## src/rtl/trap_ctrl.sv

```systemverilog
// Machine-mode trap sequencer: picks the winning exception, interrupt or
// MRET at commit, builds the CSR update values and the redirect target, then
// walks the pipeline through write -> flush/redirect -> resume.
module trap_ctrl #(
  parameter logic [31:0] RESET_PC    = 32'h0000_0000,
  parameter bit          VECTORED_EN = 1'b1
) (
  input  logic        clk_i,
  input  logic        rst_ni,
  input  logic        valid_i,
  input  logic [31:0] pc_i,
  input  logic [31:0] next_pc_i,
  input  logic        exc_fetch_mis_i,
  input  logic        exc_illegal_i,
  input  logic        exc_ebreak_i,
  input  logic        exc_ecall_i,
  input  logic        exc_load_mis_i,
  input  logic        exc_store_mis_i,
  input  logic [31:0] bad_addr_i,
  input  logic [31:0] instr_i,
  input  logic        mret_i,
  input  logic        irq_ext_i,
  input  logic        irq_sw_i,
  input  logic        irq_timer_i,
  input  logic [31:0] mie_i,
  input  logic [31:0] mstatus_i,
  input  logic [31:0] mtvec_i,
  input  logic [31:0] mepc_i,
  output logic        we_exc_o,
  output logic [31:0] mcause_o,
  output logic [31:0] mepc_o,
  output logic [31:0] mtval_o,
  output logic [31:0] mstatus_o,
  output logic        stall_o,
  output logic        flush_o,
  output logic        redirect_o,
  output logic [31:0] trap_pc_o
);

  typedef enum logic [1:0] {S_IDLE, S_TRAP, S_MRET, S_JUMP} state_e;

  state_e      state_q, state_d;
  logic [31:0] mcause_q, mcause_d;
  logic [31:0] mepc_q, mepc_d;
  logic [31:0] mtval_q, mtval_d;
  logic [31:0] mstatus_q, mstatus_d;
  logic [31:0] trap_pc_q, trap_pc_d;

  logic        exc_any, irq_any, ext_en, sw_en, tmr_en;
  logic        take_exc, take_mret, take_irq;
  logic [30:0] exc_code, irq_code;
  logic [31:0] exc_tval, base;
  logic        unused_bits;

  // Only mie bits 11/7/3 and the word-aligned part of mepc matter here.
  assign unused_bits = ^{mepc_i[1:0], mie_i};

  // Event decode and prioritisation; only acted on when IDLE.
  always_comb begin
    exc_any  = exc_fetch_mis_i | exc_illegal_i | exc_ebreak_i |
               exc_ecall_i | exc_load_mis_i | exc_store_mis_i;
    ext_en   = irq_ext_i   & mie_i[11];
    sw_en    = irq_sw_i    & mie_i[3];
    tmr_en   = irq_timer_i & mie_i[7];
    irq_any  = mstatus_i[3] & (ext_en | sw_en | tmr_en);

    exc_code = 31'd6;
    exc_tval = bad_addr_i;
    if (exc_fetch_mis_i) begin
      exc_code = 31'd0;  exc_tval = bad_addr_i;
    end else if (exc_illegal_i) begin
      exc_code = 31'd2;  exc_tval = instr_i;
    end else if (exc_ebreak_i) begin
      exc_code = 31'd3;  exc_tval = 32'h0;
    end else if (exc_ecall_i) begin
      exc_code = 31'd11; exc_tval = 32'h0;
    end else if (exc_load_mis_i) begin
      exc_code = 31'd4;  exc_tval = bad_addr_i;
    end

    if (ext_en)     irq_code = 31'd11;
    else if (sw_en) irq_code = 31'd3;
    else            irq_code = 31'd7;

    take_exc  = (state_q == S_IDLE) && valid_i && exc_any;
    take_mret = (state_q == S_IDLE) && valid_i && !exc_any && mret_i;
    take_irq  = (state_q == S_IDLE) && valid_i && !exc_any && !mret_i && irq_any;

    base = {mtvec_i[31:2], 2'b00};
  end

  // CSR update values and redirect target, captured on the event cycle.
  always_comb begin
    mcause_d  = mcause_q;
    mepc_d    = mepc_q;
    mtval_d   = mtval_q;
    mstatus_d = mstatus_q;
    trap_pc_d = trap_pc_q;
    if (take_exc || take_irq) begin
      mcause_d  = take_exc ? {1'b0, exc_code} : {1'b1, irq_code};
      mepc_d    = take_exc ? pc_i : next_pc_i;
      mtval_d   = take_exc ? exc_tval : 32'h0;
      mstatus_d = mstatus_i;
      mstatus_d[7]     = mstatus_i[3];
      mstatus_d[3]     = 1'b0;
      mstatus_d[12:11] = 2'b11;
      if (VECTORED_EN && take_irq && (mtvec_i[1:0] == 2'b01))
        trap_pc_d = base + {irq_code[29:0], 2'b00};
      else
        trap_pc_d = base;
    end else if (take_mret) begin
      mstatus_d = mstatus_i;
      mstatus_d[3]     = mstatus_i[7];
      mstatus_d[7]     = 1'b1;
      mstatus_d[12:11] = 2'b11;
      trap_pc_d = {mepc_i[31:2], 2'b00};
    end
  end

  // Next-state: event -> write cycle -> redirect cycle -> idle.
  always_comb begin
    state_d = state_q;
    case (state_q)
      S_IDLE: if (take_exc || take_irq) state_d = S_TRAP;
              else if (take_mret)       state_d = S_MRET;
      S_TRAP,
      S_MRET: state_d = S_JUMP;
      S_JUMP: state_d = S_IDLE;
      default: state_d = S_IDLE;
    endcase
  end

  // State and captured values; reset drops any sequence in flight.
  always_ff @(posedge clk_i or negedge rst_ni) begin
    if (!rst_ni) begin
      state_q   <= S_IDLE;
      mcause_q  <= 32'h0;
      mepc_q    <= 32'h0;
      mtval_q   <= 32'h0;
      mstatus_q <= 32'h0;
      trap_pc_q <= RESET_PC;
    end else begin
      state_q   <= state_d;
      mcause_q  <= mcause_d;
      mepc_q    <= mepc_d;
      mtval_q   <= mtval_d;
      mstatus_q <= mstatus_d;
      trap_pc_q <= trap_pc_d;
    end
  end

  // Pipeline controls decoded from the current state.
  always_comb begin
    we_exc_o   = (state_q == S_TRAP) || (state_q == S_MRET);
    stall_o    = (state_q != S_IDLE);
    flush_o    = (state_q == S_JUMP);
    redirect_o = (state_q == S_JUMP);
  end

  assign mcause_o  = mcause_q;
  assign mepc_o    = mepc_q;
  assign mtval_o   = mtval_q;
  assign mstatus_o = mstatus_q;
  assign trap_pc_o = trap_pc_q;

endmodule

```

## config.mk

```make
export PLATFORM = asap7
export DESIGN_NAME = trap_ctrl
export DESIGN_NICKNAME = d
export VERILOG_FILES = /design/src/rtl/trap_ctrl.sv
export SDC_FILE = /design/constraint.sdc
export NUM_CORES = 1
export LEC_CHECK = 0
export BUFFER_PORTS_ARGS = -buffer_cell BUFx2_ASAP7_75t_R
export CELL_PAD_IN_SITES_DETAIL_PLACEMENT = 1
export CELL_PAD_IN_SITES_GLOBAL_PLACEMENT = 1
export CORE_MARGIN = 3
export CORE_UTILIZATION = 33
export CORNER = TC
export CTS_CLUSTER_DIAMETER = 20
export DETAILED_ROUTE_END_ITERATION = 6
export PLACE_DENSITY_LB_ADDON = 0.1
export RECOVER_POWER = 25
export SKIP_LAST_GASP = 1
export SYNTH_ARGS = -nofsm -noshare
export SYNTH_HDL_FRONTEND = slang
export SYNTH_SLANG_ARGS = --single-unit
```

## constraint.sdc

```tcl
# times in ps, capacitances in fF
create_clock -name clk_i -period 345 [get_ports clk_i]
set_clock_uncertainty 5 [all_clocks]
set_input_delay 69 -clock clk_i [delete_from_list [all_inputs] [get_ports clk_i]]
set_output_delay 69 -clock clk_i [all_outputs]
set_load 5 [all_outputs]
```

==> run summary <==
Initial Util -> 33.71%
XOR/XNOR share of the synthesized area -> 4.025%
Hold slack final -> 7.748 ps
Slowest cell on crit path -> DFFASRHQNx1
Flops & latches, synth -> 132
R2R Setup Slk -> 7 ps
Critical path type -> reg2reg
Switching power -> 1.127 mW
Finished Layout Cells -> 1555
Root Driver -> BUFx4
Die area -> 597.6 sq um
Sw Ratio -> 40.33%
Hold/Removal Path Class -> in2reg
Fmax -> 2962 MHz
RR Endpoint -> trap_pc_o[23]
Mapped Cells -> 832
Worst-path clk slew -> 16 ps
Worst Setup Start Kind -> flop
Gpl congestion -> 0.5591
Post-synth ARST share -> 100.0%
Fin nets -> 1679
CTS tree -> done
Total GRT Usage -> 8.771%
Crit-path most repeated cell -> AND5x2
Reg-to-Reg Start -> state_q[0]
Antenna diodes -> 0
Critical path startpoint -> state_q[0]
Worst EP required -> 404 ps
Post-route minimum period -> 337.6 ps
# port buffers -> 370
H-Tree Depth -> 4
Sequential Power Share -> 29.4%
CP max stage delay -> 61 ps
Yosys cell types -> 39
Drt wl/cell -> 2.900 um
Main combinational cell family by area after synthesis -> compound AO/OA/AOI/OAI gates
Residual DRC -> 0
Commonest non-fill, non-tap cell in the layout -> BUFx2
Vias in the first global route -> 9686
Worst-Skew Late Latency -> 84 ps
Buf/Inv on CP -> 1
Die width -> 24.45 um
Dpl ws -> -24.01 ps
First-pass iteration count of the detailed router -> 4
Via count -> 10200
Outcome -> complete, no violations
IO Pins -> 433
Largest net degree at the start of global routing -> 68
Internal power -> 1.667 mW
Clock network fraction of total power -> 16.6%
Worst-path fanout max -> 20
Compound-cell area share of the yosys netlist -> 25.22%
Post-synthesis simple-gate area fraction -> 14.14%
Clock sinks -> 132
P&R area growth vs syn -> 41.34%
Ys Warns -> 1
Die H -> 24.45 um
Syn Area/Cell -> 0.1350 sq um
R2R depth -> 7
Leak -> 116.4 nW
Clock tree buffer depth -> 2
Slew margin rel. -> 27.40%
Post-synthesis adder-cell area fraction -> 0.4155%
Share of cells above drive strength 1 -> 48.49%
Hold endpoint -> trap_pc_o[19]
Period Utilization, post-route -> 97.86%
Detailed Place HPWL -> 3643 um
Vias per Instance -> 6.556
Least-Margin Pin Slew -> 232.3 ps
Post-Route WL -> 4509 um
Maxcap violations -> 0
Row cnt -> 67
Core box area -> 333.1 sq um
PwrDens -> 17610 nW/um^2
Worst Setup End Kind -> flop
Critical path arrival -> 397 ps
RSZ-0062 raised after global routing -> no
Levels on crit path -> 7
WHS Path Cells -> 2
Inserted Clock Buffers -> 17
CP top delay family -> simple AND/OR/NAND/NOR gates
Grt total ovfl -> 0
Post-route setup slack -> 7.369 ps
First-pass GRT wire length -> 6280 um
Sequential share of the synthesized area -> 44.57%
Starting DRT DRC Count -> 262
Final Setup Violations -> 0
HP Start -> mepc_i[19]
Top_reg_cell synth -> DFFASRHQNx1
Post-Place Cells -> 1460
Crit path cell chain -> AND3x4 > AND5x2 > AND4x1 > BUFx6f > AND5x2 > XOR2x1 > AO221x2
VDD IR-drop max -> 0.004487 V
PnR Total Power -> 2.795 mW
Final ANT Viol Nets -> 0
Final core occ -> 47.64%
Syn Std Cell Area -> 112.3 sq um
Combinational share of power -> 54.0%
Fill count -> 2440
Leading cell types in the layout, fill and taps excluded -> BUFx2, INVx1, DFFASRHQNx1, TIEHIx1, AO21x1
Slew Viols, Final -> 0
Final Hold Viols -> 0
## synthesized netlist by cell type (2+ instances only)
cell         count  area share (%)
AO221x1          3            0.39
OR2x2           37             2.9
AO21x1         103             8.0
AND2x2          37             2.9
BUFx3            5            0.39
XOR2x1           2            0.31
XNOR2x2         25             3.6
AO22x1          33             3.9
OA211x2         24             2.5
AND5x2           2            0.52
MAJx2            2            0.23
NOR2x1           6            0.47
AOI22x1          2            0.26
BUFx2           83             5.4
AND4x1          19             1.7
AO32x1          35             3.6
NAND2x1         30             2.3
OR3x1            6            0.47
AND5x1          10             1.0
AOI21x1         22             2.3
AND3x1          18             1.4
OA21x2          36             3.3
INVx1          145             5.6
DFFASRHQNx1    132              45
## metal layers
layer / routed length [um] / vias up / global-route usage [%]
M5: 487 / 0 / 5.418
M3: 1709 / 693 / 14.21
M4: 795 / 230 / 7.658
M2: 1516 / 5498 / 16.73
M6: 0 / 0 / 0
M7: 0 / - / 0
M1: - / 3774 / -
## how the worst max path moves through the flow
stage | endpoint | slack [ps]
after global routing | trap_pc_o[31] | 2
final | trap_pc_o[23] | 7
after CTS | trap_pc_o[23] | 11
after global placement | trap_pc_o[30] | -23
after floorplan | trap_pc_o[17] | 2
after detailed placement | trap_pc_o[18] | -24
## what timing repair did
| item | CTS | global route |
|---|---|---|
| setup buffers | 0 | 0 |
| hold buffers | 58 | 6 |
| hold endpoints to repair | 70 | 6 |
| resized for setup | 0 | 0 |
## worst reg2reg max path, stage by stage (launching register included)
cell and delay, ps:
DFFASRHQNx1 61, AND3x4 32, AND5x2 50, AND4x1 40, BUFx6f 26, AND5x2 53, XOR2x1 22, AO221x2 29
## per-stage QoR
stage	TNS, ps	area (sq um)
global placement	-391.3	149.1
detailed placement	-417.0	149.1
finish	0	158.7
CTS	0	158.4
floorplan	0	119.2
global route	0	158.7
## power by group through the flow
| stage | registers (mW) | logic, mW | clock network (mW) |
|---|---|---|---|
| 6_report | 0.822 | 1.51 | 0.465 |
| 2_1_floorplan | 0.825 | 1.07 | 0 |
| 3_3_place_gp | 0.831 | 1.50 | 0 |
| 5_1_grt | 0.832 | 1.59 | 0.488 |
| 3_5_place_dp | 0.832 | 1.51 | 0 |
| 4_1_cts | 0.823 | 1.53 | 0.474 |
## area by class of cell
class | instances | area [sq um] | area share (%)
Sequential cell | 132 | 50.04 | 31.53
Multi-Input combinational cell | 464 | 49.19 | 31.00
Timing Repair Buffer | 488 | 37.06 | 23.35
Tie cell | 161 | 7.042 | 4.437
Inverter | 145 | 6.342 | 3.996
Clock buffer | 26 | 4.680 | 2.949
Tap cell | 134 | 3.907 | 2.462
Clock inverter | 5 | 0.4374 | 0.2756
## registers in the layout, summed over array words and instances, names as in the netlist
signal     count
mcause_o       5
mtval_o       32
mstatus_o     31
state_q        2
mepc_o        32
trap_pc_o     30
## cells by family (layout without fill, tap and decap cells)
kind of cell | count (synthesis) | after routing
XOR/XNOR | 28 | 28
buffers and inverters | 234 | 664
AND/OR/NAND/NOR | 168 | 168
other | 2 | 161
AO/OA/AOI/OAI | 265 | 265
adder cells (fa/ha/maj) | 3 | 3
flip-flops | 132 | 132
(Power assumes the default switching activity.)
